==> config.mk <==
export PLATFORM = asap7
export DESIGN_NAME = sm_input_flat
export DESIGN_NICKNAME = d
export VERILOG_FILES = /design/src/rtl/sm_input_if.sv /design/src/rtl/sm_input.sv /design/src/flat_wrapper.sv
export SDC_FILE = /design/constraint.sdc
export NUM_CORES = 1
export LEC_CHECK = 0
export BUFFER_PORTS_ARGS = -buffer_cell BUFx2_ASAP7_75t_R
export CAP_MARGIN = 20
export CORE_MARGIN = 0.75
export CORE_UTILIZATION = 30
export CORNER = TC
export CTS_BUF_LIST = BUFx8_ASAP7_75t_R
export DETAILED_ROUTE_END_ITERATION = 12
export PLACE_DENSITY_LB_ADDON = 0.1
export SYNTH_ARGS = -nofsm -noshare
export SYNTH_HDL_FRONTEND = slang
export SYNTH_SLANG_ARGS = --single-unit
==> constraint.sdc <==
# times in ps, capacitances in fF
create_clock -name clk -period 215 [get_ports clk]
set_input_delay 32.25 -clock clk [delete_from_list [all_inputs] [get_ports clk]]
set_output_delay 32.25 -clock clk [all_outputs]
set_load 1 [all_outputs]
==> src/rtl/sm_input_if.sv <==
// Router-ejection / CPU read-port bundle for sm_input.
// master = router + CPU side, slave = the receive block.
interface sm_input_if #(
    parameter int DATA_WIDTH = 37,
    parameter int CNT_W      = 3
);
    logic [DATA_WIDTH-1:0] pkt_in;
    logic                  pkt_valid;
    logic                  pkt_ready;
    logic                  cpu_read;
    logic                  cpu_valid;
    logic [31:0]           cpu_data;
    logic                  cpu_last;
    logic [3:0]            cpu_src;
    logic [CNT_W-1:0]      fifo_count;
    logic                  rd_err;
    logic                  irq;

    modport master (
        output pkt_in, pkt_valid, cpu_read,
        input  pkt_ready, cpu_valid, cpu_data, cpu_last, cpu_src, fifo_count, rd_err, irq
    );

    modport slave (
        input  pkt_in, pkt_valid, cpu_read,
        output pkt_ready, cpu_valid, cpu_data, cpu_last, cpu_src, fifo_count, rd_err, irq
    );
endinterface

==> src/rtl/sm_input.sv <==
// Router-to-CPU receive stage: small packet FIFO with a first-word-fall-through read port.
// Optional fill-level interrupt enabled by defining SM_INPUT_IRQ_EN.
module sm_input #(
    parameter int DATA_WIDTH = 37,
    parameter int DEPTH      = 4,
    parameter int CNT_W      = 3,
    parameter int IRQ_LEVEL  = 1
) (
    input  logic       clk,
    input  logic       reset,
    sm_input_if.slave  bus
);
    localparam int PTR_W = CNT_W - 1;

    if ((DEPTH < 2) || ((DEPTH & (DEPTH - 1)) != 0) || (CNT_W != $clog2(DEPTH) + 1))
        $error("sm_input: DEPTH must be a power of 2 >= 2 and CNT_W = log2(DEPTH)+1");
    if ((IRQ_LEVEL < 1) || (IRQ_LEVEL > DEPTH))
        $error("sm_input: IRQ_LEVEL must lie in 1..DEPTH");

    logic [DATA_WIDTH-1:0] mem [DEPTH];
    logic [PTR_W-1:0]      wrPtr;
    logic [PTR_W-1:0]      rdPtr;
    logic [CNT_W-1:0]      count;
    logic [CNT_W-1:0]      nextCount;
    logic                  rdErr;
    logic                  pktReady;
    logic                  cpuValid;
    logic                  doWrite;
    logic                  doRead;
    logic [DATA_WIDTH-1:0] head;

    // Flow control comes only from the registered count, never from cpu_read.
    assign pktReady = (count != CNT_W'(DEPTH));
    assign cpuValid = (count != '0);
    assign doWrite  = bus.pkt_valid & pktReady;
    assign doRead   = bus.cpu_read & cpuValid;

    always_comb begin
        nextCount = count;
        if (doWrite && !doRead)
            nextCount = count + 1'b1;
        else if (doRead && !doWrite)
            nextCount = count - 1'b1;
    end

    always_ff @(posedge clk or posedge reset) begin
        if (reset) begin
            wrPtr <= '0;
            rdPtr <= '0;
            count <= '0;
            rdErr <= 1'b0;
        end else begin
            if (doWrite)
                wrPtr <= wrPtr + 1'b1;
            if (doRead)
                rdPtr <= rdPtr + 1'b1;
            count <= nextCount;
            if (bus.cpu_read && !cpuValid)
                rdErr <= 1'b1;
        end
    end

    // Packet storage carries no reset; contents are only observed while cpu_valid is high.
    always_ff @(posedge clk) begin
        if (doWrite)
            mem[wrPtr] <= bus.pkt_in;
    end

    assign head           = mem[rdPtr];
    assign bus.pkt_ready  = pktReady;
    assign bus.cpu_valid  = cpuValid;
    assign bus.cpu_data   = head[DATA_WIDTH-1:5];
    assign bus.cpu_last   = head[4];
    assign bus.cpu_src    = head[3:0];
    assign bus.fifo_count = count;
    assign bus.rd_err     = rdErr;

`ifdef SM_INPUT_IRQ_EN
    logic irqReg;

    // Tracks the post-edge fill level, so irq moves on the same edge as fifo_count.
    always_ff @(posedge clk or posedge reset) begin
        if (reset)
            irqReg <= 1'b0;
        else
            irqReg <= (nextCount >= CNT_W'(IRQ_LEVEL));
    end

    assign bus.irq = irqReg;
`else
    assign bus.irq = 1'b0;
`endif
endmodule

==> src/flat_wrapper.sv <==
// flat-port wrapper written by rule: the top's interface ports become plain ports
module sm_input_flat 
#(
    parameter int DATA_WIDTH = 37,
    parameter int DEPTH      = 4,
    parameter int CNT_W      = 3,
    parameter int IRQ_LEVEL  = 1
)
  (clk, reset, bus_pkt_in, bus_pkt_valid, bus_cpu_read, bus_pkt_ready, bus_cpu_valid, bus_cpu_data, bus_cpu_last, bus_cpu_src, bus_fifo_count, bus_rd_err, bus_irq);
  sm_input_if #(.DATA_WIDTH(DATA_WIDTH), .CNT_W(CNT_W)) bus_i ();
  input  logic clk;
  input  logic reset;
  input wire logic [$bits(bus_i.pkt_in)-1:0] bus_pkt_in;
  input wire logic [$bits(bus_i.pkt_valid)-1:0] bus_pkt_valid;
  input wire logic [$bits(bus_i.cpu_read)-1:0] bus_cpu_read;
  output wire logic [$bits(bus_i.pkt_ready)-1:0] bus_pkt_ready;
  output wire logic [$bits(bus_i.cpu_valid)-1:0] bus_cpu_valid;
  output wire logic [$bits(bus_i.cpu_data)-1:0] bus_cpu_data;
  output wire logic [$bits(bus_i.cpu_last)-1:0] bus_cpu_last;
  output wire logic [$bits(bus_i.cpu_src)-1:0] bus_cpu_src;
  output wire logic [$bits(bus_i.fifo_count)-1:0] bus_fifo_count;
  output wire logic [$bits(bus_i.rd_err)-1:0] bus_rd_err;
  output wire logic [$bits(bus_i.irq)-1:0] bus_irq;
  assign bus_i.pkt_in = bus_pkt_in;
  assign bus_i.pkt_valid = bus_pkt_valid;
  assign bus_i.cpu_read = bus_cpu_read;
  assign bus_pkt_ready = bus_i.pkt_ready;
  assign bus_cpu_valid = bus_i.cpu_valid;
  assign bus_cpu_data = bus_i.cpu_data;
  assign bus_cpu_last = bus_i.cpu_last;
  assign bus_cpu_src = bus_i.cpu_src;
  assign bus_fifo_count = bus_i.fifo_count;
  assign bus_rd_err = bus_i.rd_err;
  assign bus_irq = bus_i.irq;
  sm_input #(.DATA_WIDTH(DATA_WIDTH), .DEPTH(DEPTH), .CNT_W(CNT_W), .IRQ_LEVEL(IRQ_LEVEL)) u_core (.clk(clk), .reset(reset), .bus(bus_i));
endmodule
==> out/results.txt, run 1 <==
Syn avg cell area = 0.128 um^2
HP Class = primary input to flip-flop
Simple-Gate Fraction of Synth Area = 20.0%
Yosys warns = 1
DR pass1 iterations = 4
IO Pins = 85
Worst-Skew Late Latency = 65 ps
Post-synthesis compound-gate area fraction = 24.7%
CP max stage delay = 64 ps
Clock root cell = BUFx8
Clock skew = 4.57 ps
Largest net degree at the start of global routing = 26
Worst reg2reg startpoint = u_core.bus.fifo_count[2]
Die area = 409 um^2
Buf+Inv Stages, Crit Path = 3
Hold Slack = 9.56 ps
Port Buf Inserts = 83
FF+latch count, synth = 156
Final Hold Viols = 0
Kind of critical path = flip-flop to output pin
Setup_tns = -8091 ps
Static leakage = 141 nW
Die Height = 20.2 um
Die Wd = 20.2 um
Min cycle time layout = 318 ps
DR WL/cell = 2.23 um
Max Slew Vio Count = 0
Power Density = 41,700 nW/um^2
TritonCTS clock tree = built
XOR/XNOR share of the synthesized area = 0.610%
Asr flop ratio synth = 5.13%
Measured slew at the worst slew-check pin = 73.4 ps
CP endpoint kind = output pin
Via count = 7,534
VDD IR max = 0.00909 V
Status = finished, violations left
Clk slew on worst S/H paths = 18 ps
First-pass GRT wire length = 3970 um
Min-delay src = bus_pkt_in[3]
Share of cells above drive strength 1 = 48.3%
Sequential share of the synthesized area = 43.9%
Unique masters post-synth = 25
Most frequent cells in the layout = AO21x1 (158), DFFHQNx1 (148), BUFx2 (117)
Critical path cell sequence = BUFx6f, BUFx3, NAND2x1, OA211x2, AO21x1, BUFx2
Highest-delay cell along the critical path = DFFASRHQNx1
Failing checks = setup timing
Initial Util = 30.2%
Setup Viol. Count Final = 191
Arr. time, crit path = 285 ps
CTS Sinks = 156
Fin cells = 1,179
Core Region = 348 um^2
Buffer depth of the longest clock path = 2
Overall Power = 5.98 mW
RSZ-0062 raised after global routing = yes
GRT Total Usage = 8.00%
Filler cells = 1,747
Worst EP required = 183 ps
Row cnt = 69
TritonCTS buffer count = 17
Routability cong. = 0.525
Post-Syn Instances = 820
Final ANT Viol Nets = 0
Fmax = 3.15 GHz
Final WL = 2630 um
Total of max-cap violations = 0
Synthesized area = 105 um^2
Most used DFF post-synth = DFFHQNx1
# placed instances = 1,033
Drt initial violations = 143
Fin worst setup slack = -103 ps
Largest delay share family, worst path = buffers and inverters
Post-DP HPWL = 1450 um
Fin crit share = 148%
Slew HR = 77.1%
DR vias/cell = 6.39
CP max FO = 10
Htree depth = 4
Total congestion overflow = 0
Largest family of logic cells by synthesized area = compound AO/OA/AOI/OAI gates
DR DRC count = 0
Area Overhead vs Synth = 36.3%
Final nets = 1,069
Post-synthesis adder-cell area fraction = 0%
Vias in the first global route = 7,134
Startpoint types = flip-flop
Diode count = 0
Worst setup path startpoint = u_core.rdPtr[0]
Commonest non-fill, non-tap cell in the layout = AO21x1
-- what timing repair did --
action	4_1_cts	5_1_grt
setup buffers	44	17
endpoints found under the hold margin	120	0
gates resized for setup	124	51
endpoints found under the setup margin	192	195
pin swaps	35	33
gates cloned	31	3
hold buffers	40	0
-- cell type report --
cell class,count,area [um^2],share of cell area (%)
inverter,85,3.86,2.69
clock inverter,12,0.700,0.488
tap,138,4.02,2.81
clock buffer,20,3.50,2.44
multi-input combinational,515,54.0,37.7
timing repair buffer,244,30.7,21.4
tie,9,0.394,0.275
sequential,156,46.2,32.2
-- power by group --
group	leakage (nW)	switching, mW	internal [mW]	total [mW]
Clock	5.39	0.316	0.328	0.644
Sequential	35.4	0.383	1.65	2.03
Combinational	99.9	1.35	1.96	3.31
Total	141	2.05	3.94	5.98
-- metal layers --
layer	vias to the layer above	wire length, um	share of wire (%)	track usage [%]
M7	-	0	0	0
M3	216	1240	47	15.4
M4	52	105	4.0	2.00
M6	0	2	0.076	0
M2	4174	1250	47	19.9
M1	3090	-	-	-
M5	2	43	1.6	1.64
-- sequential cells by signal, summed over array words and instances, names as in the netlist --
register	count
u_core.wrPtr	2
u_core.bus.fifo_count	3
u_core.rdPtr	2
u_core.bus.rd_err	1
u_core.mem	148
-- logic make-up (layout without fill, tap and decap cells) --
kind of cell              count (synthesis)  after routing
AOI/OAI and AO/OA                       271            272
xor gates and xnor gates                  4              4
buffers and inverters                   148            361
DFF                                     156            156
other                                     2              9
and+or+nand+nor                         239            239
-- worst paths after layout --
path,end,slack (ps),cells after the start
worst max-delay path,bus_cpu_data[31],-103,6
max in group asynchronous,u_core.bus.fifo_count[1],179,4
worst max register to register,u_core.mem[3][30],-47,8
min in group asynchronous,u_core.rdPtr[0],13,4
worst min-delay path,u_core.mem[2][3],10,3
worst min register to register,u_core.mem[1][1],64,2
-- per-stage QoR --
stage	cell area [um^2]	worst slack, ps	util, %
finish	143	-103	41.2
global route	143	-116	41.2
CTS	143	-107	41.0
detailed placement	120	-32.8	34.4
global placement	120	-32.1	34.4
floorplan	111	-24.8	-
-- worst register-to-register path, stage delays in order, from the launching register on --
cell	delay, ps
DFFASRHQNx1	61
BUFx3	29
BUFx6f	19
OA211x2	40
BUFx6f	29
BUFx12f	21
BUFx16f	22
NOR2x2	12
AO21x1	16
-- cell usage after synthesis, types with 8 or more instances --
master | number | area [um^2]
AO21x1 | 158 | 13.8
DFFHQNx1 | 148 | 43.2
NOR2x1 | 115 | 10.1
INVx1 | 85 | 3.72
NAND2x1 | 75 | 6.56
AND3x1 | 42 | 3.67
OA211x2 | 42 | 4.90
OA21x2 | 39 | 3.98
AO21x2 | 30 | 3.06
BUFx2 | 27 | 1.97
BUFx3 | 18 | 1.57
BUFx12f | 12 | 3.15
DFFASRHQNx1 | 8 | 3.03
Note: power is estimated with default switching activity, not from simulation.
==> run 2, diff against run 1 <==
Settings changed: SETUP_SLACK_MARGIN set to 2.0.
==> out/results.txt, run 2 (same netlist as run 1, synthesis figures left out) <==
Status = finished, violations left
Failing checks = setup timing
Routability cong. = 0.521
Port Buf Inserts = 83
Min cycle time layout = 318 ps
# placed instances = 1,035
Clk slew on worst S/H paths = 19 ps
CP max FO = 20
Most frequent cells in the layout = AO21x1 (158), DFFHQNx1 (148), NOR2x2 (108)
Final Hold Viols = 0
Fin cells = 1,158
Measured slew at the worst slew-check pin = 76.7 ps
Slew HR = 76.0%
Buffer depth of the longest clock path = 2
Total of max-cap violations = 0
Arr. time, crit path = 286 ps
CP endpoint kind = output pin
Final nets = 1,048
Total congestion overflow = 0
GRT Total Usage = 7.59%
Diode count = 0
Filler cells = 1,780
Post-DP HPWL = 1510 um
Share of cells above drive strength 1 = 48.3%
CTS Sinks = 156
Static leakage = 130 nW
Finished Core Util = 40.2%
Die area = 409 um^2
M4 WL post-DR = 97 um
Worst reg2reg startpoint = u_core.bus.fifo_count[0]
Largest net degree at the start of global routing = 25
Startpoint types = flip-flop
DR vias/cell = 6.43
Overall Power = 5.98 mW
First-pass GRT wire length = 3780 um
VDD IR max = 0.00865 V
Vias in the first global route = 7,095
Setup_tns = -8401 ps
Kind of critical path = flip-flop to output pin
Largest register FFs = 148
Row cnt = 69
RR Endpoint = u_core.mem[0][18]
Hold Slack = 7.96 ps
Final WL = 2530 um
Fin worst setup slack = -103 ps
Die Height = 20.2 um
Clock root cell = BUFx8
Routed wl M3 = 1190 um
Max Slew Vio Count = 0
R2R setup slack = -50 ps
Drt initial violations = 151
DR WL/cell = 2.19 um
HP Class = primary input to flip-flop
Final ANT Viol Nets = 0
Htree depth = 4
IO Pins = 85
Fmax = 3.14 GHz
RSZ-0062 raised after global routing = yes
DR pass1 iterations = 3
Initial Util = 30.2%
Biggest register = u_core.mem
TritonCTS clock tree = built
Fin crit share = 148%
Area Overhead vs Synth = 33.1%
Hold depth = 3
Min-delay src = bus_pkt_in[9]
Die Wd = 20.2 um
Clock skew = 4.55 ps
Power Density = 42,700 nW/um^2
Logic depth of the worst register-to-register path = 9
Hold path endpoint = u_core.mem[3][9]
Core Region = 348 um^2
Worst-Skew Late Latency = 65 ps
Commonest non-fill, non-tap cell in the layout = AO21x1
Setup Viol. Count Final = 191
TritonCTS buffer count = 17
Worst EP required = 183 ps
Via count = 7,450
M2 Wirelength = 1200 um
DR DRC count = 0
-- run 2: final cells by class --
cell class	instances	area, um^2	area share (%)
inverters	85	3.86	2.76
clock buffers	21	3.67	2.62
clock inverters	11	0.816	0.583
flip-flops and latches	156	46.2	33.0
repair buffers	223	26.6	19.0
well taps	138	4.02	2.87
multi-input cells	515	54.5	38.9
tie cells	9	0.394	0.281
-- run 2: how the worst max path moves through the flow --
stage          cells past startpoint                startpoint  slack, ps           endpoint
6_report                           6           u_core.rdPtr[0]       -103       bus_cpu_last
5_1_grt                            6           u_core.rdPtr[0]       -113    bus_cpu_data[7]
4_1_cts                            6           u_core.rdPtr[0]       -106   bus_cpu_data[27]
3_5_place_dp                       6           u_core.rdPtr[0]        -32   bus_cpu_data[18]
3_3_place_gp                       6           u_core.rdPtr[0]        -32   bus_cpu_data[18]
2_1_floorplan                      6  u_core.bus.fifo_count[1]        -25  u_core.mem[1][10]
-- run 2: routing by layer --
metal / up-vias / share of wire [%] / global-route usage (%)
M1: 3048 / - / -
M2: 4131 / 47 / 18.3
M3: 210 / 47 / 14.9
M4: 61 / 3.8 / 1.92
M5: 0 / 1.8 / 1.81
M6: 0 / 0 / 0
M7: - / 0 / 0
-- run 2: power by group --
part	switching, mW	internal [mW]	total (mW)
Combinational	1.33	1.93	3.26
Sequential	0.396	1.65	2.04
Clock	0.331	0.348	0.679
-- run 2: stage by stage --
| stage | setup WS, ps | area [um^2] |
|---|---|---|
| 2_1_floorplan | -24.8 | 112 |
| 3_3_place_gp | -31.8 | 119 |
| 3_5_place_dp | -32.4 | 119 |
| 4_1_cts | -106 | 138 |
| 5_1_grt | -113 | 140 |
| 6_report | -103 | 140 |
-- run 2: repair_timing --
item,CTS,global route
setup buffers,28,5
pin swaps,28,15
cloned,21,4
hold buffers,40,0
resized for setup,159,39
endpoints found under the hold margin,120,0
setup endpoints to repair,194,196
-- run 2: worst max-delay path, cell delays in order, from the launching register on --
cell and delay, ps:
DFFASRHQNx1 73, BUFx6f 29, BUFx12f 23, NAND2x1 11, OA211x2 36, AO21x1 23, BUFx2 20
==> run 3, diff against run 2 <==
Settings changed: BUFFER_PORTS_ARGS -buffer_cell BUFx2_ASAP7_75t_R to -buffer_cell BUFx3_ASAP7_75t_R.
==> out/results.txt, run 3 (same netlist as run 1, synthesis figures left out) <==
Filler cells = 1,740
Clk slew on worst S/H paths = 20 ps
Share of cells above drive strength 1 = 48.4%
Drt initial violations = 128
Clock skew = 4.16 ps
Setup Viol. Count Final = 195
Seq pwr share = 34.0%
Htree depth = 4
Power Density = 42,500 nW/um^2
Routability cong. = 0.521
CTS Sinks = 156
Fmax = 3.18 GHz
Commonest non-fill, non-tap cell in the layout = AO21x1
Status = finished, violations left
Clock group share of total power = 11.3%
Cell area after layout = 141 um^2
Core Region = 348 um^2
Buffer depth of the longest clock path = 2
TritonCTS buffer count = 17
NetSw = 2.04 mW
M4 WL post-DR = 120 um
Fin worst setup slack = -99.2 ps
DR pass1 iterations = 4
Min cycle time layout = 314 ps
RSZ-0062 raised after global routing = yes
Hold Slack = 6.13 ps
Total of max-cap violations = 0
Arr. time, crit path = 282 ps
Final Hold Viols = 0
First-pass GRT wire length = 3830 um
Total congestion overflow = 0
Measured slew at the worst slew-check pin = 75.4 ps
Clock root cell = BUFx8
Largest register FFs = 148
# placed instances = 1,034
IO Pins = 85
Row cnt = 69
Area Overhead vs Synth = 34.0%
Post-placement cell area = 121 um^2
CP max FO = 15
Vias in the first global route = 6,956
Port Buf Inserts = 83
Overall Power = 5.99 mW
DR DRC count = 0
Biggest register = u_core.mem
Final nets = 1,058
M2 Wirelength = 1130 um
Pint = 3.95 mW
Die Wd = 20.2 um
Final ANT Viol Nets = 0
Worst-Skew Late Latency = 64 ps
Die area = 409 um^2
GRT Total Usage = 7.66%
Failing checks = setup timing
Routed wl M3 = 1190 um
Via count = 7,449
Final WL = 2500 um
Max Slew Vio Count = 0
VDD IR max = 0.00925 V
DR WL/cell = 2.14 um
HP Class = primary input to flip-flop
Slew HR = 76.4%
Startpoint types = flip-flop
Logic pwr share = 54.7%
Post-DP HPWL = 1470 um
Sw frac = 34.1%
Die Height = 20.2 um
Fin cells = 1,168
Diode count = 0
Kind of critical path = flip-flop to output pin
DR vias/cell = 6.38
Worst EP required = 183 ps
Fin crit share = 146%
Largest net degree at the start of global routing = 22
Initial Util = 30.2%
Static leakage = 133 nW
CP endpoint kind = output pin
Most frequent cells in the layout = AO21x1 (158), DFFHQNx1 (148), NOR2x2 (108)
TritonCTS clock tree = built
==> run 3: critical path, cell delays in order (launching register included) <==
cell	delay [ps]
DFFASRHQNx1	67
BUFx6f	31
BUFx6f	27
NAND2x1	11
OA211x2	35
AO21x1	23
BUFx3	18
==> run 3: final cells by class <==
cell class              instances  area, um^2  area share (%)
clock buffers                  21        3.67            2.61
clock inverters                11       0.816           0.579
inverters                      85        3.86            2.74
multi-input cells             514        54.2            38.4
flip-flops and latches        156        46.2            32.8
well taps                     138        4.02            2.86
tie cells                       9       0.394           0.279
repair buffers                234        27.8            19.7
==> run 3: power by group through the flow <==
stage | sequential, mW | clock [mW] | combinational, mW
floorplan | 2.02 | 0 | 2.29
global placement | 2.05 | 0 | 2.79
detailed placement | 2.05 | 0 | 2.80
CTS | 2.03 | 0.691 | 3.30
global route | 2.06 | 0.718 | 3.45
finish | 2.04 | 0.677 | 3.27
==> run 3: final timing paths <==
check,startpoint,to,slack (ps),cells after the start
max,u_core.rdPtr[0],bus_cpu_src[1],-99,6
min,bus_pkt_in[26],u_core.mem[3][26],6,3
max reg2reg,u_core.bus.fifo_count[0],u_core.mem[1][21],-45,8
min reg2reg,u_core.mem[1][3],u_core.mem[1][3],66,2
max in group asynchronous,reset,u_core.wrPtr[0],178,4
min in group asynchronous,reset,u_core.bus.rd_err,15,4
==> run 3: per-layer routing <==
metal / part of all wire (%) / global-route usage [%] / up-vias
M1: - / - / 3065
M2: 45 / 18.6 / 4106
M3: 48 / 14.8 / 221
M4: 4.8 / 1.95 / 57
M5: 2.3 / 1.97 / 0
M6: 0 / 0 / 0
M7: 0 / 0 / -
==> run 3: what timing repair did <==
action,in CTS,in global routing
endpoints found under the hold margin,123,0
pin swaps,21,17
setup buffers,36,11
cloned,26,0
hold buffers,40,0
resized for setup,123,27
endpoints found under the setup margin,193,196
==> run 3: per-stage QoR <==
step | worst slack [ps] | utilization (%) | setup TNS (ps)
after floorplan | -24.8 | - | -2344
after global placement | -32.5 | 34.7 | -3723
after detailed placement | -33.8 | 34.7 | -3969
after CTS | -104 | 40.5 | -9179
after global routing | -113 | 40.5 | -10424
final | -99.2 | 40.5 | -8633
